This run uses the IHP SG13G2 PDK with a modified .lib file. The gates' delay, capacitance and power values were changed, so the results differ from those of the original IHP SG13G2. The other PDK files (.lef, .gds, wire RC) are unchanged.

==> src/rtl/vec_wb_sequencer.sv <==
// Writeback sequencer: drains one multi-lane result vector into the per-lane register files,
// one lane per cycle, over a shared address/data bus. Option: VEC_WB_R0_PROTECT_EN.
module vec_wb_sequencer #(
  parameter int unsigned LANES  = 4,
  parameter int unsigned DATA_W = 16,
  parameter int unsigned ADDR_W = 4
) (
  input  logic                      clk,
  input  logic                      rst,
  input  logic                      wb_valid,
  output logic                      wb_ready,
  input  logic [ADDR_W-1:0]         wb_rd,
  input  logic [LANES-1:0]          wb_mask,
  input  logic [LANES*DATA_W-1:0]   wb_data,
  input  logic                      flush,
  output logic [LANES-1:0]          regWriteW,
  output logic [ADDR_W-1:0]         RdestW,
  output logic [DATA_W-1:0]         resultWB,
  output logic                      stopWB,
  output logic                      busy
);

  typedef enum logic [0:0] {StIdle, StDrain} state_e;

  state_e                    state_q;
  logic [LANES*DATA_W-1:0]   data_q;
  // Lanes still to be written after the one currently on the bus.
  logic [LANES-1:0]          pend_q;

  logic                      last_lane;
  logic                      accept;
  logic [LANES-1:0]          eff_mask;
  logic [LANES-1:0]          src_mask;
  logic [LANES*DATA_W-1:0]   src_data;
  logic [LANES-1:0]          pick;
  logic [DATA_W-1:0]         pick_data;

  assign last_lane = (pend_q == '0);
  assign wb_ready  = ~rst & ~flush & ((state_q == StIdle) | last_lane);
  assign accept    = wb_valid & wb_ready;
  assign stopWB    = busy & ~wb_ready;

  always_comb begin
    eff_mask = wb_mask;
`ifdef VEC_WB_R0_PROTECT_EN
    // Register 0 is hard-wired zero: a vector aimed at it is consumed without writes.
    if (wb_rd == '0) eff_mask = '0;
`endif
  end

  // Next lane comes from the incoming vector on accept, else from the remaining pending lanes.
  always_comb begin
    src_mask  = accept ? eff_mask : pend_q;
    src_data  = accept ? wb_data : data_q;
    pick      = src_mask & (~src_mask + LANES'(1));
    pick_data = '0;
    for (int i = 0; i < LANES; i++) begin
      if (pick[i]) pick_data = pick_data | src_data[i*DATA_W +: DATA_W];
    end
  end

  always_ff @(posedge clk or posedge rst) begin
    if (rst) begin
      state_q   <= StIdle;
      data_q    <= '0;
      pend_q    <= '0;
      regWriteW <= '0;
      RdestW    <= '0;
      resultWB  <= '0;
      busy      <= 1'b0;
    end else if (flush) begin
      state_q   <= StIdle;
      pend_q    <= '0;
      regWriteW <= '0;
      busy      <= 1'b0;
    end else if (state_q == StDrain && !last_lane) begin
      regWriteW <= pick;
      resultWB  <= pick_data;
      pend_q    <= pend_q & ~pick;
    end else if (accept && eff_mask != '0) begin
      state_q   <= StDrain;
      data_q    <= wb_data;
      pend_q    <= eff_mask & ~pick;
      regWriteW <= pick;
      RdestW    <= wb_rd;
      resultWB  <= pick_data;
      busy      <= 1'b1;
    end else begin
      // Drain finished (or zero-mask vector consumed): bus goes quiet.
      if (accept) data_q <= wb_data;
      state_q   <= StIdle;
      pend_q    <= '0;
      regWriteW <= '0;
      busy      <= 1'b0;
    end
  end

endmodule

==> config.mk <==
export PLATFORM = ihp-sg13g2
export DESIGN_NAME = vec_wb_sequencer
export DESIGN_NICKNAME = d
export VERILOG_FILES = /design/src/rtl/vec_wb_sequencer.sv
export SDC_FILE = /design/constraint.sdc
export NUM_CORES = 1
export LEC_CHECK = 0
export BUFFER_PORTS_ARGS = -buffer_cell sg13g2_buf_2
export CAP_MARGIN = 20
export CORE_ASPECT_RATIO = 1.4
export CORE_MARGIN = 20
export CORE_UTILIZATION = 60
export DETAILED_ROUTE_END_ITERATION = 16
export GPL_TIMING_DRIVEN = 0
export LIB_FILES = /design/modified/sg13g2_stdcell_typ_1p20V_25C.lib
export PLACE_DENSITY = 0.88
export SETUP_SLACK_MARGIN = 0.15
export SYNTH_ARGS = -nofsm -noshare
export SYNTH_HDL_FRONTEND = slang
export SYNTH_SLANG_ARGS = --single-unit
==> constraint.sdc <==
create_clock -name clk -period 2.4 [get_ports clk]
set_input_delay 0.24 -clock clk [delete_from_list [all_inputs] [get_ports clk]]
set_output_delay 0.24 -clock clk [all_outputs]
set_load 0.02 [all_outputs]
==> ihp-sg13g2_excerpts/config.mk <==
# Some lines of ihp-sg13g2/config.mk
# A value set with ?= is a default, which the design's own settings replace.
export DONT_USE_CELLS += \
sg13g2_lgcp_1 \
sg13g2_sighold \
sg13g2_slgcp_1 \
sg13g2_dfrbp_2
export MIN_ROUTING_LAYER    ?= Metal2
export MAX_ROUTING_LAYER    ?= Metal5
==> ihp-sg13g2_excerpts/tech.lef <==
# Some lines of ihp-sg13g2/lef/sg13g2_tech.lef
LAYER Metal1
  TYPE ROUTING ;
  DIRECTION HORIZONTAL ;
  PITCH 0.42 ;
  WIDTH 0.16 ;
END Metal1
LAYER Metal2
  TYPE ROUTING ;
  DIRECTION VERTICAL ;
  PITCH 0.48 ;
  WIDTH 0.20 ;
END Metal2
LAYER Metal3
  TYPE ROUTING ;
  DIRECTION HORIZONTAL ;
  PITCH 0.42 ;
  WIDTH 0.20 ;
END Metal3
LAYER Metal4
  TYPE ROUTING ;
  DIRECTION VERTICAL ;
  PITCH 0.48 ;
  WIDTH 0.20 ;
END Metal4
LAYER Metal5
  TYPE ROUTING ;
  DIRECTION HORIZONTAL ;
  PITCH 0.42 ;
  WIDTH 0.20 ;
END Metal5
# Some lines of ihp-sg13g2/lef/sg13g2_stdcell.lef
SITE CoreSite
  CLASS CORE ;
  SIZE 0.48 BY 3.78 ;
END CoreSite
==> ihp-sg13g2_excerpts/setRC.tcl <==
# Some lines of ihp-sg13g2/setRC.tcl
# Resistance in kohm and capacitance in pF, per um of wire. Final timing uses extracted values instead.
set_layer_rc -layer Metal2 -resistance 2.53519E-03 -capacitance 1.69121E-04
set_layer_rc -layer Metal3 -resistance 1.54329E-03 -capacitance 1.82832E-04
set_layer_rc -layer Metal4 -resistance 6.31424E-04 -capacitance 1.66454E-04
set_layer_rc -layer Metal5 -resistance 6.84051E-04 -capacitance 8.57431E-05
set_wire_rc -signal -resistance 2.07259E-03 -capacitance 1.73072E-04
set_wire_rc -clock -resistance 2.48603E-03 -capacitance 1.44812E-04
==> ihp-sg13g2_excerpts/modified/cells.lib <==
/* modified .lib (not the original values) */
/* An excerpt, not the whole library; the values are the modified ones that the flow read. It holds,
   for a selection of cell families, the type with the most instances after synthesis of the first
   run. It also covers part of the worst setup path after synthesis of the first run. Some of that
   path's arcs have their delay table, with only the index points near the path's slews and loads.
   The other tables are samples, cut to their first index points. Other cells, attributes and tables
   are omitted. */
/* /design/modified/sg13g2_stdcell_typ_1p20V_25C.lib (modified) */
library (sg13g2_stdcell_typ_1p20V_25C) {
  delay_model : table_lookup;
  capacitive_load_unit (1,pf);
  leakage_power_unit : "1pW";
  time_unit : "1ns";
  voltage_unit : "1V";
  nom_voltage : 1.2;
  power_lut_template (POWER_7x7ds1) {
    variable_1 : input_transition_time;
    variable_2 : total_output_net_capacitance;
  }
  lu_table_template (TIMING_DELAY_7x7ds1) {
    variable_1 : input_net_transition;
    variable_2 : total_output_net_capacitance;
  }
  power_lut_template (passive_POWER_7x1ds1) {
    variable_1 : input_transition_time;
  }
  cell (sg13g2_a21oi_1) {
    area : 9.072;
    cell_leakage_power : 56.0937;
    pin (Y) {
      direction : "output";
      function : "!((A1*A2)+B1)";
      max_capacitance : 0.3;
      timing () {
        related_pin : "A1";
        timing_sense : negative_unate;
        timing_type : combinational;
        cell_rise (TIMING_DELAY_7x7ds1) {
          index_1 ("0.0186, 0.0966");
          index_2 ("0.001, 0.0234");
          values ( \
            "0.0408119, 0.155472", \
            "0.0632036, 0.183711" \
          );
        }
      }
    }
    pin (A1) {
      direction : "input";
      capacitance : 0.00220016;
      rise_capacitance : 0.00217972;
      fall_capacitance : 0.0022206;
    }
    pin (A2) {
      direction : "input";
      capacitance : 0.00222613;
      rise_capacitance : 0.00225995;
      fall_capacitance : 0.00219231;
    }
    pin (B1) {
      direction : "input";
      capacitance : 0.00210115;
      rise_capacitance : 0.00215262;
      fall_capacitance : 0.00204969;
    }
  }
  cell (sg13g2_and2_1) {
    area : 9.072;
    cell_leakage_power : 67.4289;
    pin (X) {
      direction : "output";
      function : "(A*B)";
      max_capacitance : 0.3;
      timing () {
        related_pin : "A";
        timing_sense : positive_unate;
        timing_type : combinational;
        cell_rise (TIMING_DELAY_7x7ds1) {
          index_1 ("0.0186, 0.0966, 0.174");
          index_2 ("0.001, 0.0234");
          values ( \
            "0.0556899, 0.113469", \
            "0.0827292, 0.141326", \
            "0.100473, 0.159764" \
          );
        }
      }
    }
    pin (A) {
      direction : "input";
      capacitance : 0.00205947;
      rise_capacitance : 0.00206094;
      fall_capacitance : 0.002058;
    }
    pin (B) {
      direction : "input";
      capacitance : 0.00205426;
      rise_capacitance : 0.0020975;
      fall_capacitance : 0.00201102;
    }
  }
  cell (sg13g2_buf_1) {
    area : 7.2576;
    cell_leakage_power : 50.7458;
    pin (X) {
      direction : "output";
      function : "A";
      max_capacitance : 0.3;
      timing () {
        related_pin : "A";
        timing_sense : positive_unate;
        timing_type : combinational;
        cell_fall (TIMING_DELAY_7x7ds1) {
          index_1 ("0.0186, 0.0966");
          index_2 ("0.001, 0.0234, 0.039");
          values ( \
            "0.0479555, 0.0981808, 0.129924", \
            "0.077788, 0.129344, 0.161147" \
          );
        }
      }
    }
    pin (A) {
      direction : "input";
      capacitance : 0.00210495;
      rise_capacitance : 0.00213224;
      fall_capacitance : 0.00207767;
    }
  }
  cell (sg13g2_dfrbpq_1) {
    area : 48.9888;
    cell_leakage_power : 234.837;
    pin (Q) {
      direction : "output";
      function : "IQ";
      max_capacitance : 0.3;
      timing () {
        related_pin : "CLK";
        timing_sense : non_unate;
        timing_type : rising_edge;
        cell_rise (TIMING_DELAY_7x7ds1) {
          index_1 ("0.0186, 0.0966, 0.174");
          index_2 ("0.001, 0.0234");
          values ( \
            "0.112545, 0.15952", \
            "0.139596, 0.186985", \
            "0.158077, 0.20538" \
          );
        }
      }
    }
    pin (CLK) {
      direction : "input";
      capacitance : 0.00240962;
      rise_capacitance : 0.00258333;
      fall_capacitance : 0.00220696;
      internal_power () {
        rise_power (passive_POWER_7x1ds1) {
          index_1 ("0.0186, 0.0966, 0.174");
          values ( \
            "0.00839557, 0.00810198, 0.00812204" \
          );
        }
      }
    }
    pin (D) {
      direction : "input";
      capacitance : 0.00123507;
      rise_capacitance : 0.00122629;
      fall_capacitance : 0.00124386;
    }
    pin (RESET_B) {
      direction : "input";
      capacitance : 0.00442539;
      rise_capacitance : 0.00443403;
      fall_capacitance : 0.00441819;
    }
    ff (IQ,IQN) {
      clear : "RESET_B'";
      clocked_on : "CLK";
      next_state : "D";
    }
  }
  cell (sg13g2_inv_1) {
    area : 5.4432;
    cell_leakage_power : 34.0217;
    pin (Y) {
      direction : "output";
      function : "!(A)";
      max_capacitance : 0.3;
      timing () {
        related_pin : "A";
        timing_sense : negative_unate;
        timing_type : combinational;
        cell_rise (TIMING_DELAY_7x7ds1) {
          index_1 ("0.0186, 0.0966");
          index_2 ("0.001, 0.0234");
          values ( \
            "0.0141896, 0.0585789", \
            "0.027485, 0.0878915" \
          );
        }
      }
    }
    pin (A) {
      direction : "input";
      capacitance : 0.00192119;
      rise_capacitance : 0.00195586;
      fall_capacitance : 0.00188653;
    }
  }
  cell (sg13g2_mux2_1) {
    area : 18.144;
    cell_leakage_power : 108.389;
    pin (X) {
      direction : "output";
      function : "(!S*A0)+(S*A1)";
      max_capacitance : 0.3;
      timing () {
        related_pin : "A0";
        timing_sense : positive_unate;
        timing_type : combinational;
        cell_rise (TIMING_DELAY_7x7ds1) {
          index_1 ("0.0186, 0.0966");
          index_2 ("0.001, 0.0234, 0.039");
          values ( \
            "0.043547, 0.0824729, 0.10694", \
            "0.0631221, 0.102231, 0.126752" \
          );
        }
      }
      internal_power () {
        related_pin : "S";
        rise_power (POWER_7x7ds1) {
          index_1 ("0.0186, 0.0966, 0.174");
          index_2 ("0.001, 0.0234, 0.039");
          values ( \
            "0.00835063, 0.00870078, 0.00872608", \
            "0.0082666, 0.00859899, 0.00865272", \
            "0.00823789, 0.00850515, 0.00856182" \
          );
        }
      }
    }
    pin (A0) {
      direction : "input";
      capacitance : 0.00264152;
      rise_capacitance : 0.00268186;
      fall_capacitance : 0.00260118;
    }
    pin (A1) {
      direction : "input";
      capacitance : 0.00274038;
      rise_capacitance : 0.00278056;
      fall_capacitance : 0.0027002;
    }
    pin (S) {
      direction : "input";
      capacitance : 0.00479779;
      rise_capacitance : 0.00484176;
      fall_capacitance : 0.00475383;
    }
  }
  cell (sg13g2_nand2_1) {
    area : 7.2576;
    cell_leakage_power : 56.8719;
    pin (Y) {
      direction : "output";
      function : "!(A*B)";
      max_capacitance : 0.3;
      timing () {
        related_pin : "A";
        timing_sense : negative_unate;
        timing_type : combinational;
        cell_rise (TIMING_DELAY_7x7ds1) {
          index_1 ("0.0186, 0.0966");
          index_2 ("0.001, 0.0234, 0.039");
          values ( \
            "0.011359, 0.0434302, 0.065048", \
            "0.0218528, 0.0647565, 0.0871455" \
          );
        }
      }
    }
    pin (A) {
      direction : "input";
      capacitance : 0.00213559;
      rise_capacitance : 0.00216645;
      fall_capacitance : 0.00210472;
    }
    pin (B) {
      direction : "input";
      capacitance : 0.00220381;
      rise_capacitance : 0.00229106;
      fall_capacitance : 0.00211655;
    }
  }
  cell (sg13g2_nor2_1) {
    area : 7.2576;
    pin (Y) {
      direction : "output";
      function : "!(A+B)";
      max_capacitance : 0.3;
      timing () {
        related_pin : "B";
        timing_sense : negative_unate;
        timing_type : combinational;
        cell_rise (TIMING_DELAY_7x7ds1) {
          index_1 ("0.0186, 0.0966");
          index_2 ("0.001, 0.0234, 0.039");
          values ( \
            "0.0315449, 0.149417, 0.2296", \
            "0.0519033, 0.180837, 0.261109" \
          );
        }
      }
    }
    pin (A) {
      direction : "input";
      capacitance : 0.00297987;
      rise_capacitance : 0.00295194;
      fall_capacitance : 0.0030078;
    }
    pin (B) {
      direction : "input";
      capacitance : 0.00286068;
      rise_capacitance : 0.00293291;
      fall_capacitance : 0.00278843;
    }
  }
  cell (sg13g2_nor2b_1) {
    area : 9.072;
    pin (Y) {
      direction : "output";
      function : "!(A+!B_N)";
      max_capacitance : 0.3;
      timing () {
        related_pin : "A";
        timing_sense : negative_unate;
        timing_type : combinational;
        cell_fall (TIMING_DELAY_7x7ds1) {
          index_1 ("0.174, 0.3294, 0.6408");
          index_2 ("0.001, 0.0234");
          values ( \
            "0.0484884, 0.137194", \
            "0.0611958, 0.182939", \
            "0.077625, 0.249878" \
          );
        }
      }
    }
    pin (A) {
      direction : "input";
      capacitance : 0.00286501;
      rise_capacitance : 0.00293743;
      fall_capacitance : 0.00279259;
    }
    pin (B_N) {
      direction : "input";
      capacitance : 0.00222061;
      rise_capacitance : 0.00225021;
      fall_capacitance : 0.00219103;
    }
  }
  cell (sg13g2_nor3_1) {
    area : 9.072;
    cell_leakage_power : 44.6895;
    pin (Y) {
      direction : "output";
      function : "!(A+B+C)";
      max_capacitance : 0.3;
    }
    pin (A) {
      direction : "input";
      capacitance : 0.00295076;
      rise_capacitance : 0.00291073;
      fall_capacitance : 0.00299078;
    }
    pin (B) {
      direction : "input";
      capacitance : 0.00296181;
      rise_capacitance : 0.0029524;
      fall_capacitance : 0.00297124;
    }
    pin (C) {
      direction : "input";
      capacitance : 0.00284078;
      rise_capacitance : 0.00291666;
      fall_capacitance : 0.00276491;
    }
  }
  cell (sg13g2_o21ai_1) {
    area : 9.072;
    cell_leakage_power : 92.4472;
    pin (Y) {
      direction : "output";
      function : "!((A1+A2)*B1)";
      max_capacitance : 0.3;
      timing () {
        related_pin : "A1";
        timing_sense : negative_unate;
        timing_type : combinational;
        cell_rise (TIMING_DELAY_7x7ds1) {
          index_1 ("0.0186, 0.0966, 0.174");
          index_2 ("0.001, 0.0234");
          values ( \
            "0.0374312, 0.125231", \
            "0.053395, 0.143378", \
            "0.063775, 0.158908" \
          );
        }
      }
    }
    pin (A1) {
      direction : "input";
      capacitance : 0.00242752;
      rise_capacitance : 0.00249421;
      fall_capacitance : 0.00236082;
    }
    pin (A2) {
      direction : "input";
      capacitance : 0.00240523;
      rise_capacitance : 0.00253983;
      fall_capacitance : 0.00227064;
    }
    pin (B1) {
      direction : "input";
      capacitance : 0.00231093;
      rise_capacitance : 0.00237573;
      fall_capacitance : 0.00224614;
    }
  }
  cell (sg13g2_or2_1) {
    area : 9.072;
    pin (X) {
      direction : "output";
      function : "(A+B)";
      max_capacitance : 0.3;
      timing () {
        related_pin : "A";
        timing_sense : positive_unate;
        timing_type : combinational;
        cell_fall (TIMING_DELAY_7x7ds1) {
          index_1 ("0.0186, 0.0966");
          index_2 ("0.001, 0.0234");
          values ( \
            "0.0639825, 0.108589", \
            "0.0842407, 0.129415" \
          );
        }
      }
    }
    pin (A) {
      direction : "input";
      capacitance : 0.00239469;
      rise_capacitance : 0.00238552;
      fall_capacitance : 0.00240384;
    }
    pin (B) {
      direction : "input";
      capacitance : 0.00222821;
      rise_capacitance : 0.00227849;
      fall_capacitance : 0.00217791;
    }
  }
  cell (sg13g2_or4_1) {
    area : 14.5152;
    cell_leakage_power : 89.3585;
    pin (X) {
      direction : "output";
      function : "(A+B+C+D)";
      max_capacitance : 0.3;
      internal_power () {
        related_pin : "D";
        rise_power (POWER_7x7ds1) {
          index_1 ("0.0186, 0.0966");
          index_2 ("0.001, 0.0234");
          values ( \
            "0.005161, 0.00556598", \
            "0.00496459, 0.00527529" \
          );
        }
      }
    }
    pin (A) {
      direction : "input";
      capacitance : 0.00251021;
      rise_capacitance : 0.00252299;
      fall_capacitance : 0.00249744;
    }
    pin (B) {
      direction : "input";
      capacitance : 0.00242224;
      rise_capacitance : 0.00245628;
      fall_capacitance : 0.0023882;
    }
    pin (C) {
      direction : "input";
      capacitance : 0.00239046;
      rise_capacitance : 0.00243991;
      fall_capacitance : 0.00234102;
    }
    pin (D) {
      direction : "input";
      capacitance : 0.00231082;
      rise_capacitance : 0.00241197;
      fall_capacitance : 0.00220967;
    }
  }
}
# results with the modified .lib
; The excerpt's cells in the synthesized netlist of the first run
[synth_cell_usage]
columns = cell_type, n, area_um2
row1 = inv_1, 84, 457.2
row2 = dfrbpq_1, 76, 3723.1
row3 = and2_1, 36, 326.6
row4 = mux2_1, 35, 635.0
row5 = a21oi_1, 34, 308.4
row6 = or4_1, 33, 479.0
row7 = buf_1, 21, 152.4
row8 = nand2_1, 19, 137.9
row9 = nor3_1, 18, 163.3
row10 = nor2b_1, 5, 45.4
row11 = o21ai_1, 5, 45.4
row12 = nor2_1, 4, 29.0
row13 = or2_1, 2, 18.1
row14 = other types (18), 167, 2162.0
row15 = total, 539, 8683.0

; Worst setup path after synthesis of the first run, arc by arc
; Ideal clock, no wire load.
[synth_path_start]
path_type = input port to output port
port_arrival_ns = 0.2400
[synth_arcs]
columns = cell_type, pins, edge_in_out, input_slew_ns, fanout, output_load_pF, arc_delay_ns, t_out_ns
row1 = or2_1, A->X, fall->fall, 0.0000, 1, 0.0024, 0.0619, 0.3019
row2 = buf_2, A->X, fall->fall, 0.0179, 7, 0.0222, 0.0811, 0.3831
row3 = buf_1, A->X, fall->fall, 0.0422, 10, 0.0295, 0.1201, 0.5031
row4 = nor2_1, B->Y, fall->rise, 0.0894, 2, 0.0229, 0.1753, 0.6784
row5 = nor2b_1, A->Y, rise->fall, 0.1832, 1, 0.0200, 0.1261, 0.8046
[synth_capture]
arrival_ns = 0.8046
t_required_ns = 2.1600
setup_slack_ns = 1.3554

# results with the modified .lib
==> impl_summary.txt, run 1 <==
----------------------------------------------------
[Timing]
  Pins Over Slew Limit ... 0
  Final cycle utilization of the critical path ... 63.1%
  Time the final worst path needs with I/O delays and setup ... 1510 ps
  RSZ-0062 raised after global routing ... no
  Timing-limited maximum frequency ... 0.660 GHz
  Hold violation total from the final report ... 0
  Total negative slack ... 0 ps
  Worst setup skew after layout ... a little over 7 ps
  Finish-stage setup viols ... 0
  Worst-case headroom to the max-slew limit ... 89.9%
  Max-fanout violation count ... 1
  Min setup slack post-route ... 886 ps
  Transition time of the tightest slew-check pin ... 254 ps

[Placement]
  Placed wire-length estimate ... 18.4 mm
  Placed insts ... 702
  Gpl congestion ... 0.501
  Buffers on Ports ... slightly above 100
  DP Area ... 10,100 um2
  Pre-CTS setup slack ... slightly above 900 ps

[Worst setup path]
  Worst setup EP type ... output port
  Data required time at the worst endpoint ... approximately 2200 ps
  Largest fanout on the critical path ... 8
  Data arrival time at the worst-slack endpoint ... 1270 ps
  Worst Reg-to-Reg Cells ... 11
  Critical path startpoint category ... flop
  Terminus of the critical flop-to-flop path ... pend_q[3]$_DFF_PP0_
  Critical register-to-register path startpoint ... state_q$_DFFE_PP0P_
  Setup Crit Path Kind ... reg -> out
  Register-to-register path setup slack ... 1100 ps

[Final layout]
  Count of non-filler cells in the finished layout ... a little over 700
  Share of cells above drive strength 1 ... 22.7%
  Number of nets in the final layout ... about 800
  Post-route standard cell area excluding fillers ... 10,500 um2
  Area growth from synthesis to layout ... 20.7%
  Total inserted antenna cells ... 0

[Power]
  Leakage power of the design ... between 150 and 200 nW
  Pwr dens ... 275 nW/um2
  Worst ir drop on vdd ... between 0.003 and 0.004 V

[Clock network]
  Maximum level of the CTS H-tree ... 4
  Insertion delay to the later sink of the worst-skew pair ... 300 ps
  Number of resized instances in the post-cts repair step ... 0
  Clock buffer count from CTS ... 17
  Longest Clk Path Bufs ... 2
  CTS Sinks ... 76
  CTS Root Cell ... sg13g2_buf_4
  Clock slew seen by the registers of the worst setup and hold paths ... 30 ps
  Number of setup buffers added after CTS ... 0
  TritonCTS clock tree ... built
  Count of hold-fix buffers inserted at cts ... 0

[Floorplan]
  Die Y ... about 180 um
  Initial Util ... a little over three fifths
  Overall die width ... roughly 140 um
  FP Rows ... 36
  Count of boundary I/O pins ... a little over 100
  Area enclosed by the die boundary ... 25,800 um2
  Area of the core region ... 13,800 um2
  Tap cells ... 0

[Drt]
  Iter 0 DRT Violations ... 511
  Number of vias after detailed routing ... 4,932
  Count of nets left with antenna violations after detail routing ... 0
  Detail-routed net length per standard cell ... roughly 31 um
  Post-detailed-route DRC marker count ... 0
  Wire length reported by the detailed router ... 22.7 mm
  Number of iterations in the first detailed-routing pass ... 4
  Via/cell ratio ... a little under 7

[Yosys]
  Mapped Area ... slightly below 9000 um2
  Number of synthesis warnings ... 1
  Library cells used by synthesis ... 31
  Instance count of the mapped netlist ... 539
  Net count of the mapped netlist ... 615
  Post-Syn Area per Cell ... 16.1 um2
  Sequential fraction of the synthesis area ... between 40% and 50%
  Total of flip-flops plus latches after synthesis ... 76

[Global route]
  Total global routing overflow ... 0
  Maximum number of pins on one net before global-route repair ... 17
  Global-route wire length before repair ... ~34 mm
  Antenna violations before repair ... 0
  GRT Resource Usage Total ... between 10 and 15%
  Via count of the first global-routing pass ... between 4,000 and 5,000

[Run status]
  Status ... complete, but fails checks
  Violated checks ... max-fanout violations

[Hold path]
  Hold-critical path depth ... 3
  Worst min-delay path startpoint ... wb_data[9]
  Worst min-delay path class ... in -> reg
  Endpoint of the worst hold path ... resultWB[9]$_DFFE_PP0P_

[Flow run]
  Max-cap violation count ... 0

----------------------------------------------------
[stage by stage]
stage                     hold WS [ps]  util [%]  power [mW]
after detailed placement           199      72.9        2.06
after global placement             198      69.7        2.00
after CTS                         50.0      76.0        2.89
after floorplan                    192         -        1.84
after global routing              35.5      76.0        3.00
final                             67.9      76.0        2.88
[placed cells by master (no fill, tap or decap), drive strengths merged]
| master | n |
|---|---|
| inv | 84 |
| dfrbpq | 76 |
| nor2b | 6 |
| a22oi | 20 |
| mux2 | 35 |
| a221oi | 32 |
| nor4 | 2 |
| nand3 | 3 |
| or4 | 33 |
| or3 | 3 |
| o21ai | 5 |
| nor3 | 19 |
| nand2 | 20 |
| buf | 241 |
| nand3b | 14 |
| or2 | 2 |
| and2 | 36 |
| a21oi | 35 |
| a21o | 3 |
| nand4 | 16 |
| and3 | 33 |
| nor2 | 5 |
[routing by layer]
layer	routed length, um	track usage, %
Metal5	58	0
Metal4	2550	2.05
Metal3	8900	16.5
Metal2	11200	32.7
[Yosys cell counts]
cell             number  area, um2
sg13g2_nand2_2        1       10.9
sg13g2_nor2_1         4       29.0
sg13g2_nor2b_1        5       45.4
sg13g2_nor2b_2        1       12.7
sg13g2_or2_1          2       18.1
sg13g2_nor4_1         1       10.9
sg13g2_mux2_1        35        635
sg13g2_o21ai_1        5       45.4
sg13g2_or4_1         33        479
sg13g2_nand4_1       16        174
sg13g2_buf_4         12        174
sg13g2_nor3_1        18        163
sg13g2_buf_8          8        189
sg13g2_a21o_1         3       38.1
sg13g2_nand3_1        3       27.2
sg13g2_buf_1         21        152
sg13g2_a22oi_1       20        217
sg13g2_and2_1        36        327
sg13g2_a21oi_2        1       14.5
sg13g2_nand3b_1      14        178
sg13g2_nor2_2         1       10.9
sg13g2_nor4_2         1       21.8
sg13g2_inv_1         84        457
sg13g2_or3_1          3       38.1
sg13g2_nand2_1       19        138
sg13g2_a221oi_1      32        464
sg13g2_a21oi_1       34        308
sg13g2_dfrbpq_1      76       3720
sg13g2_nor3_2         1       16.3
sg13g2_and3_1        33        419
sg13g2_buf_2         16        145
[flip-flops by register name, summed over array words and instances, names as in the netlist]
name	flops
data_q	48
resultWB	16
RdestW	4
regWriteW	4
pend_q	3
state_q	1
[power by group]
| part | total, mW | internal [mW] | switching, mW |
|---|---|---|---|
| Clock | 0.821 | 0.505 | 0.316 |
| Combinational | 0.500 | 0.223 | 0.276 |
| Sequential | 1.56 | 1.50 | 0.0610 |
[worst max-delay path by stage]
stage                                    from                endpoint  slack, ps  depth (start not counted)
final                     state_q$_DFFE_PP0P_                  stopWB        890                          6
after global routing      state_q$_DFFE_PP0P_                  stopWB        800                          6
after CTS                 state_q$_DFFE_PP0P_                  stopWB        900                          6
after detailed placement                flush     pend_q[3]$_DFF_PP0_        930                         13
after global placement                    rst  regWriteW[0]$_DFF_PP0_        870                          2
after floorplan                           rst   RdestW[0]$_DFFE_PP0P_       1260                          1
[layout make-up]
type	count	area, um2
Multi-Input combinational cell	322	3840
Sequential cell	76	3720
Fill cell	610	3300
Timing Repair Buffer	163	1370
Buffer	57	660
Inverter	84	457
Clock buffer	21	428
[cell families after synthesis]
logic type	share of synthesized area, %
flops	42.9
mux	7.31
buf+inv	12.9
compound gates	12.5
simple gates	24.4
[worst max-delay path: stages (launching register included)]
cell             delay (ps)
sg13g2_dfrbpq_1         170
sg13g2_buf_2            110
sg13g2_buf_1            170
sg13g2_buf_1            130
sg13g2_buf_1            170
sg13g2_nor2b_1          130
sg13g2_buf_2            100
Note: power is estimated with default switching activity, not from simulation.
==> run 2, diff against run 1 <==
--- a/config.mk
+++ b/config.mk
@@ -5,15 +5,16 @@
 export SDC_FILE = /design/constraint.sdc
 export NUM_CORES = 1
 export LEC_CHECK = 0
+export ABC_AREA = 1
 export BUFFER_PORTS_ARGS = -buffer_cell sg13g2_buf_2
 export CAP_MARGIN = 20
 export CORE_ASPECT_RATIO = 1.4
 export CORE_MARGIN = 20
-export CORE_UTILIZATION = 60
+export CORE_UTILIZATION = 48
 export DETAILED_ROUTE_END_ITERATION = 16
 export GPL_TIMING_DRIVEN = 0
 export LIB_FILES = /design/modified/sg13g2_stdcell_typ_1p20V_25C.lib
-export PLACE_DENSITY = 0.88
+export PLACE_DENSITY = 0.78
 export SETUP_SLACK_MARGIN = 0.15
 export SYNTH_ARGS = -nofsm -noshare
 export SYNTH_HDL_FRONTEND = slang
==> constraint.sdc (replaced) <==
create_clock -name clk -period 1.35 [get_ports clk]
set_input_delay 0.135 -clock clk [delete_from_list [all_inputs] [get_ports clk]]
set_output_delay 0.135 -clock clk [all_outputs]
set_load 0.02 [all_outputs]
# results with the modified .lib
==> impl_summary.txt, run 2 <==
----------------------------------------------------
[Worst setup path]
  Data arrival time at the worst-slack endpoint ... 1360 ps (+90 ps)
  Data required time at the worst endpoint ... 1560 ps (-600 ps)
  Dominant delay contributor by cell family on the critical path ... buffers and inverters
  Critical path depth in cells ... 16 (+10)
  Worst Reg-to-Reg Cells ... 10 (-1)
  Buf/Inv on CP ... 10 (+5)
  Setup Crit Path Kind ... in -> reg
  CP Cell Sequence ... dlygate4sd3_1 > buf_2 > inv_4 > nand2_1 > inv_2 > nand4_1 > buf_4 > inv_2 > nand2_2 > nand2_2 > buf_8 > buf_2 > buf_2 > buf_1 > nand3_1 > nand3_1
  Most repeated library cell on the critical path ... sg13g2_buf_2
  Critical Path Max Stage Delay ... 330 ps (+160 ps)
  Critical path startpoint category ... input port
  Largest fanout on the critical path ... 8 (unchanged)
  Slowest cell on crit path ... sg13g2_dlygate4sd3_1
  Worst setup EP type ... flop

[Floorplan]
  Tap cells ... 0 (unchanged)
  Initial Util ... 49.8% (-13 points)
  FP Rows ... 36 (unchanged)
  Area of the core region ... 13,700 um2 (-0.95%)
  Die Y ... 181 um (-0.85%)
  Area enclosed by the die boundary ... 25,400 um2 (-1.6%)
  Overall die width ... 141 um (-0.78%)
  Count of boundary I/O pins ... 103 (unchanged)

[Power]
  Pwr dens ... 535 nW/um2 (+94%)
  Leakage power of the design ... 229 nW (+32%)
  Worst ir drop on vdd ... 0.00830 V (+120%)

[Flow run]
  Max-cap violation count ... 0 (unchanged)

[Final layout]
  Area of all sequential standard cells ... 3720 um2 (unchanged)
  Regs by FF count ... data_q: 48 flops, resultWB: 16 flops
  Number of nets in the final layout ... 700 (-12%)
  Largest register FFs ... 48 (unchanged)
  Fillcell total ... 640 (+4.9%)
  Post-route standard cell area excluding fillers ... 9370 um2 (-11%)
  Area growth from synthesis to layout ... 37.9%
  Reg with most FFs ... data_q
  Area taken by multi-input logic gates ... 2250 um2 (-42%)
  Commonest cells after routing, fill and taps aside ... sg13g2_buf_2 (124), sg13g2_inv_1 (83), sg13g2_dfrbpq_1 (76), sg13g2_nand2_1 (76), sg13g2_dlygate4sd3_1 (56)
  Share of cells above drive strength 1 ... 26.7% (+4.0 points)
  Total inserted antenna cells ... 0 (unchanged)
  Fin util ... 68.6% (-7.4 points)
  Leading cell type in the layout, fill and taps excluded ... sg13g2_buf_2

[Timing]
  Total negative slack ... 0 ps (unchanged)
  Hold violation total from the final report ... 0 (unchanged)
  Final cycle utilization of the critical path ... a little under nine tenths
  Timing-limited maximum frequency ... 0.868 GHz
  Time the final worst path needs with I/O delays and setup ... 1150 ps
  Pins Over Slew Limit ... 0 (unchanged)
  RSZ-0062 raised after global routing ... no
  Max-fanout violation count ... 1 (unchanged)
  Worst setup skew after layout ... 5.25 ps (-1.94 ps)
  Min setup slack post-route ... 199 ps (-687 ps)
  Finish-stage setup viols ... 0 (unchanged)
  Worst-case headroom to the max-slew limit ... 91.5% (+1.6 points)
  Transition time of the tightest slew-check pin ... 214 ps (-39.7 ps)

[Hold path]
  Hold-critical path depth ... 5 (+2)
  Worst min-delay path class ... in -> reg

[Yosys]
  Total of flip-flops plus latches after synthesis ... 76 (unchanged)
  Most used standard cells in the synthesized netlist ... sg13g2_inv_1 (83), sg13g2_dfrbpq_1 (76), sg13g2_nand2_1 (76)
  Commonest register cell after synthesis ... sg13g2_dfrbpq_1
  Most common cell in the netlist ... sg13g2_inv_1
  Sequential fraction of the synthesis area ... 54.8% (+12 points)
  Largest cells by area after synthesis ... sg13g2_dfrbpq_1 (55%), sg13g2_mux2_1 (8.5%), sg13g2_nand2_1 (8.1%)
  Post-Syn Area per Cell ... 16.5 um2 (+2.4%)
  Number of synthesis warnings ... 1 (unchanged)
  Instance count of the mapped netlist ... 412 (-24%)
  Mapped Area ... 6800 um2 (-22%)
  Library cells used by synthesis ... 16 (-48%)
  Proportion of netlist area held by the largest area contributor ... 54.8% (+12 points)
  Net count of the mapped netlist ... 488 (-21%)
  Cell taking the most area after synthesis ... sg13g2_dfrbpq_1

[Drt]
  Number of vias after detailed routing ... 3,576 (-27%)
  Via/cell ratio ... 5.71 (-16%)
  Metal3 routed wirelength ... 6.46 mm (-27%)
  Highest signal layer in the routed design ... Metal4
  Number of iterations in the first detailed-routing pass ... 4 (unchanged)
  Detailed-routing wirelength on Metal2 ... 9.33 mm (-17%)
  Iter 0 DRT Violations ... 245 (-52%)
  Count of nets left with antenna violations after detail routing ... 0 (unchanged)
  Detail-routed net length per standard cell ... 27.1 um (-14%)
  Wire length reported by the detailed router ... 17.0 mm (-25%)
  Metal4 Wirelength ... 1.20 mm (-53%)
  Post-detailed-route DRC marker count ... 0 (unchanged)

[Global route]
  Maximum number of pins on one net before global-route repair ... 17 (unchanged)
  Antenna violations before repair ... 0 (unchanged)
  Via count of the first global-routing pass ... 3,702 (-23%)
  Global-route wire length before repair ... 26.0 mm (-24%)
  Total global routing overflow ... 0 (unchanged)
  GRT Resource Usage Total ... 9.44% (-2.8 points)

[Clock network]
  Maximum level of the CTS H-tree ... 4 (unchanged)
  CTS Sinks ... 76 (unchanged)
  Longest Clk Path Bufs ... 2 (unchanged)
  Insertion delay to the later sink of the worst-skew pair ... 290 ps (about the same)
  TritonCTS clock tree ... built
  CTS Root Cell ... sg13g2_buf_4
  Clock slew seen by the registers of the worst setup and hold paths ... 30 ps (about the same)
  Number of setup buffers added after CTS ... 0 (unchanged)
  Clock buffer count from CTS ... 17 (unchanged)

[Placement]
  Gpl congestion ... 0.535 (+6.9%)
  Placed wire-length estimate ... 12.9 mm (-30%)
  Pre-CTS setup slack ... -500 ps (-1430 ps)
  DP Area ... 7980 um2 (-21%)
  Buffers on Ports ... 102 (+0.99%)

[Run status]
  Status ... complete, but fails checks
  Violated checks ... max-fanout violations

----------------------------------------------------
[run 2: cell count changes in the layout (fill, tap and decap cells not counted), moves of 12 or more]
cell / delta
sg13g2_o21ai_1: +31
sg13g2_a21oi_1: -34
sg13g2_buf_1: -59
sg13g2_dlygate4sd3_1: +56
sg13g2_nand3_1: +50
sg13g2_or4_1: -33
sg13g2_and2_1: -36
sg13g2_nand2_1: +57
sg13g2_and3_1: -33
sg13g2_nand3b_1: -12
sg13g2_a221oi_1: -32
sg13g2_nor3_1: -18
sg13g2_a22oi_1: -20
[run 2: metal layers]
metal,vias up,track usage [%]
Metal1,1810,-
Metal2,1649,26.3
Metal3,117,12.5
Metal4,0,0.688
Metal5,-,0
[run 2: area by class of cell]
class	count	share of cell area (%)
sequential	76	39.7
multi-input combinational	225	24.0
timing repair buffer	193	22.9
inverter	89	5.36
clock buffer	21	4.57
buffer	22	3.45
[run 2: logic make-up (layout without fill, tap and decap cells)]
kind of cell           count (synthesis)  after routing  synth area share, %
flip-flops                            76             76                 54.8
buffers and inverters                111            325                 12.1
multiplexers                          32             32                 8.54
AO/OA/AOI/OAI                         36             36                 4.81
AND/OR/NAND/NOR                      157            157                 19.7
[run 2: final timing paths]
kind,start,endpoint,slack (ps)
worst max-delay path,flush,resultWB[1]$_DFFE_PP0P_,200
worst min-delay path,wb_mask[2],pend_q[2]$_DFF_PP0_,20
worst max register to register,state_q$_DFFE_PP0P_,resultWB[1]$_DFFE_PP0P_,320
worst min register to register,data_q[19]$_DFFE_PP0P_,data_q[19]$_DFFE_PP0P_,180
max in group asynchronous,rst,RdestW[1]$_DFFE_PP0P_,630
min in group asynchronous,rst,state_q$_DFFE_PP0P_,100
[run 2: through the flow]
stage                     instances  hold slack, ps  power, mW
after detailed placement        549             179       3.47
after CTS                       626            7.89       5.02
after global routing            626            9.41       5.23
after global placement          514             176       3.41
final                           626            18.1       5.01
after floorplan                 412             169       3.15
[run 2: worst register-to-register path, stage delays in order, from the launching register on]
cell and delay, ps:
sg13g2_dfrbpq_1 170, sg13g2_nand2_1 40, sg13g2_nand4_1 30, sg13g2_buf_4 90, sg13g2_buf_8 70, sg13g2_buf_2 130, sg13g2_buf_4 120, sg13g2_buf_2 130
sg13g2_mux2_1 110, sg13g2_nand3_1 20, sg13g2_nand3_1 40
[run 2: power by group]
part	internal [mW]	total [mW]	switching, mW
clock network	0.897	1.44	0.543
logic	0.418	0.829	0.412
registers	2.66	2.74	0.0752
[run 2: what timing repair did]
item / 4_1_cts / 5_1_grt
hold endpoints to repair: 57 / 0
pin swaps: 0 / 0
setup endpoints to repair: 62 / 18
resized for setup: 11 / 7
hold buffers: 56 / 0
==> run 3, diff against run 2 <==
==> constraint.sdc (replaced) <==
create_clock -name clk -period 0.9 [get_ports clk]
set_input_delay 0.09 -clock clk [delete_from_list [all_inputs] [get_ports clk]]
set_output_delay 0.09 -clock clk [all_outputs]
set_load 0.02 [all_outputs]
# results with the modified .lib
==> impl_summary.txt, run 3 (synthesis results as in run 2) <==
----------------------------------------------------
[Placement]
  Gpl congestion ... 0.527 (-1.5%)
  DP Area ... 7990 um2 (+0.14%)
  Pre-CTS setup slack ... -634 ps (-134 ps)
  Placed wire-length estimate ... 12.8 mm (-1.5%)
  Buffers on Ports ... 102 (unchanged)

[Timing]
  Timing-limited maximum frequency ... approximately 1.1 GHz
  Hold violation total from the final report ... 0 (unchanged)
  Total negative slack ... -11.6 ps (-11.6 ps)
  RSZ-0062 raised after global routing ... yes
  Worst-case headroom to the max-slew limit ... 92.0% (+0.53 points)
  Final cycle utilization of the critical path ... 101%
  Minimum hold slack ... 25.1 ps (+6.92 ps)
  Worst setup skew after layout ... 4.17 ps (-1.08 ps)
  Time the final worst path needs with I/O delays and setup ... 912 ps
  Transition time of the tightest slew-check pin ... 201 ps (-13.3 ps)
  Min setup slack post-route ... -11.6 ps (-210 ps)
  Max-fanout violation count ... 1 (unchanged)
  Finish-stage setup viols ... 1 (+1)
  Pins Over Slew Limit ... 0 (unchanged)

[Clock network]
  Clock slew seen by the registers of the worst setup and hold paths ... 30 ps (about the same)
  Insertion delay to the later sink of the worst-skew pair ... 300 ps (about the same)
  CTS Sinks ... 76 (unchanged)
  TritonCTS clock tree ... built
  Longest Clk Path Bufs ... 2 (unchanged)
  Maximum level of the CTS H-tree ... 4 (unchanged)
  Clock buffer count from CTS ... 17 (unchanged)
  CTS Root Cell ... sg13g2_buf_4

[Power]
  Leakage power of the design ... 184 nW (-20%)
  Worst ir drop on vdd ... 0.00696 V (-16%)
  Pwr dens ... 723 nW/um2 (+35%)
  Tot Pwr ... 7.92 mW (+58%)

[Floorplan]
  FP Rows ... 36 (unchanged)
  Area of the core region ... 13,700 um2 (unchanged)
  Tap cells ... 0 (unchanged)
  Area enclosed by the die boundary ... 25,400 um2 (unchanged)
  Initial Util ... 49.8% (unchanged)
  Die Y ... 181 um (unchanged)
  Count of boundary I/O pins ... 103 (unchanged)
  Overall die width ... 141 um (unchanged)

[Final layout]
  Area growth from synthesis to layout ... 61.1%
  Area of all sequential standard cells ... 3730 um2 (+0.15%)
  Share of cells above drive strength 1 ... 31.0% (+4.4 points)
  Largest register FFs ... 48 (unchanged)
  Reg with most FFs ... data_q
  Leading cell type in the layout, fill and taps excluded ... sg13g2_buf_2
  Fillcell total ... 449 (-30%)
  Regs by FF count ... data_q: 48 flops, resultWB: 16 flops
  Commonest cells after routing, fill and taps aside ... sg13g2_buf_2 (115), sg13g2_dfrbpq_1 (73), sg13g2_dlygate4sd3_1 (73), sg13g2_inv_1 (72), sg13g2_nand2_1 (68)
  Post-route standard cell area excluding fillers ... 10,900 um2 (+17%)
  Number of nets in the final layout ... 757 (+8.1%)
  Total inserted antenna cells ... 0 (unchanged)
  Area taken by multi-input logic gates ... 2280 um2 (+1.3%)

[Global route]
  Via count of the first global-routing pass ... 3,979 (+7.5%)
  Maximum number of pins on one net before global-route repair ... 17 (unchanged)
  Antenna violations before repair ... 0 (unchanged)
  Global-route wire length before repair ... 29.3 mm (+12%)
  Total global routing overflow ... 0 (unchanged)
  GRT Resource Usage Total ... 10.8% (+1.4 points)

[Drt]
  Detail-routed net length per standard cell ... 30.3 um (+12%)
  Via/cell ratio ... 6.13 (+7.4%)
  Iter 0 DRT Violations ... 343 (+40%)
  Count of nets left with antenna violations after detail routing ... 0 (unchanged)
  Detailed-routing wirelength on Metal2 ... 11.4 mm (+22%)
  Metal4 Wirelength ... 2.16 mm (+81%)
  Post-detailed-route DRC marker count ... 0 (unchanged)
  Metal3 routed wirelength ... 7.18 mm (+11%)
  Wire length reported by the detailed router ... 20.7 mm (+22%)
  Number of iterations in the first detailed-routing pass ... 4 (unchanged)
  Number of vias after detailed routing ... 4,189 (+17%)

[Worst setup path]
  CP Cell Sequence ... nand2_1 > nand4_1 > buf_8 > buf_16 > buf_16 > buf_16 > buf_16 > o21ai_1 > nand4_1 > nand2_1 > inv_2 > nand3_1
  Critical path startpoint category ... flop
  Worst Reg-to-Reg Cells ... 12 (+2)
  Data required time at the worst endpoint ... 1120 ps (-440 ps)
  Most repeated library cell on the critical path ... sg13g2_buf_16
  Setup Crit Path Kind ... reg -> reg
  CP startpoint ... state_q$_DFFE_PP0P_
  Worst setup EP type ... flop
  Critical path capture point ... resultWB[14]$_DFFE_PP0P_
  Register-to-register path setup slack ... -10 ps (-330 ps)
  Terminus of the critical flop-to-flop path ... resultWB[14]$_DFFE_PP0P_
  Data arrival time at the worst-slack endpoint ... 1130 ps (-230 ps)
  Critical register-to-register path startpoint ... state_q$_DFFE_PP0P_
  Critical Path Max Stage Delay ... 140 ps (-190 ps)
  Slowest cell on crit path ... sg13g2_dfrbpq_2
  Largest fanout on the critical path ... 8 (unchanged)

[Hold path]
  Worst min-delay path class ... in -> reg

[Run status]
  Status ... complete, but fails checks
  Violated checks ... max-fanout violations, negative setup slack

[Flow run]
  Max-cap violation count ... 0 (unchanged)

----------------------------------------------------
[run 3: cell types whose count changed in the layout (fill, tap and decap cells not counted), moves of 3 or more]
| cell | delta |
|---|---|
| sg13g2_inv_1 | -11 |
| sg13g2_nand2_1 | -8 |
| sg13g2_buf_4 | -4 |
| sg13g2_buf_8 | +18 |
| sg13g2_buf_1 | +17 |
| sg13g2_inv_2 | +7 |
| sg13g2_nand2_2 | +8 |
| sg13g2_dfrbpq_1 | -3 |
| sg13g2_dfrbpq_2 | +3 |
| sg13g2_buf_2 | -9 |
| sg13g2_dlygate4sd3_1 | +17 |
| sg13g2_inv_4 | +3 |
| sg13g2_buf_16 | +18 |
[run 3: metrics by stage]
| stage | utilization (%) | instances |
|---|---|---|
| CTS | 78.4 | 667 |
| global route | 80.2 | 683 |
| global placement | 56.6 | 514 |
| detailed placement | 58.5 | 549 |
| finish | 80.2 | 683 |
| floorplan | - | 412 |
[run 3: report_power, final]
group | switching [mW] | internal, mW
sequential | 0.126 | 4.00
combinational | 0.738 | 0.840
clock | 0.869 | 1.35
total | 1.73 | 6.18
[run 3: worst max-delay path: cells and delay by family, from the launching register on]
kind	cells	cell delay, ps
compound gates	1	80
buf+inv	6	370
flops	1	140
simple gates	5	220
[run 3: final cells by class]
| cell class | count | area share, % |
|---|---|---|
| inverter | 89 | 4.97 |
| timing repair buffer | 250 | 31.0 |
| multi-input combinational | 225 | 20.8 |
| buffer | 22 | 5.29 |
| clock buffer | 21 | 3.91 |
| sequential | 76 | 34.1 |
[run 3: layer usage]
metal   up-vias  part of all wire, %  global-route usage [%]
Metal1     1925                    -                       -
Metal2     1982                   55                    31.3
Metal3      282                   35                    12.8
Metal4        0                   10                    1.54
Metal5        -                    0                       0
[run 3: worst min path at each step]
stage | slack [ps] | to | cells after the start | startpoint
after floorplan | 150 | pend_q[1]$_DFF_PP0_ | 3 | flush
after global placement | 180 | data_q[24]$_DFFE_PP0P_ | 2 | data_q[24]$_DFFE_PP0P_
after detailed placement | 180 | data_q[29]$_DFFE_PP0P_ | 2 | data_q[29]$_DFFE_PP0P_
after CTS | 6 | pend_q[1]$_DFF_PP0_ | 8 | flush
after global routing | 10 | pend_q[2]$_DFF_PP0_ | 8 | flush
final | 30 | pend_q[2]$_DFF_PP0_ | 8 | flush
[run 3: timing repair]
action / in CTS / in global routing
hold endpoints to repair: 71 / 0
setup buffers: 24 / 16
gates resized for setup: 103 / 27
pin swaps: 26 / 14
hold buffers: 73 / 0
endpoints found under the setup margin: 71 / 83
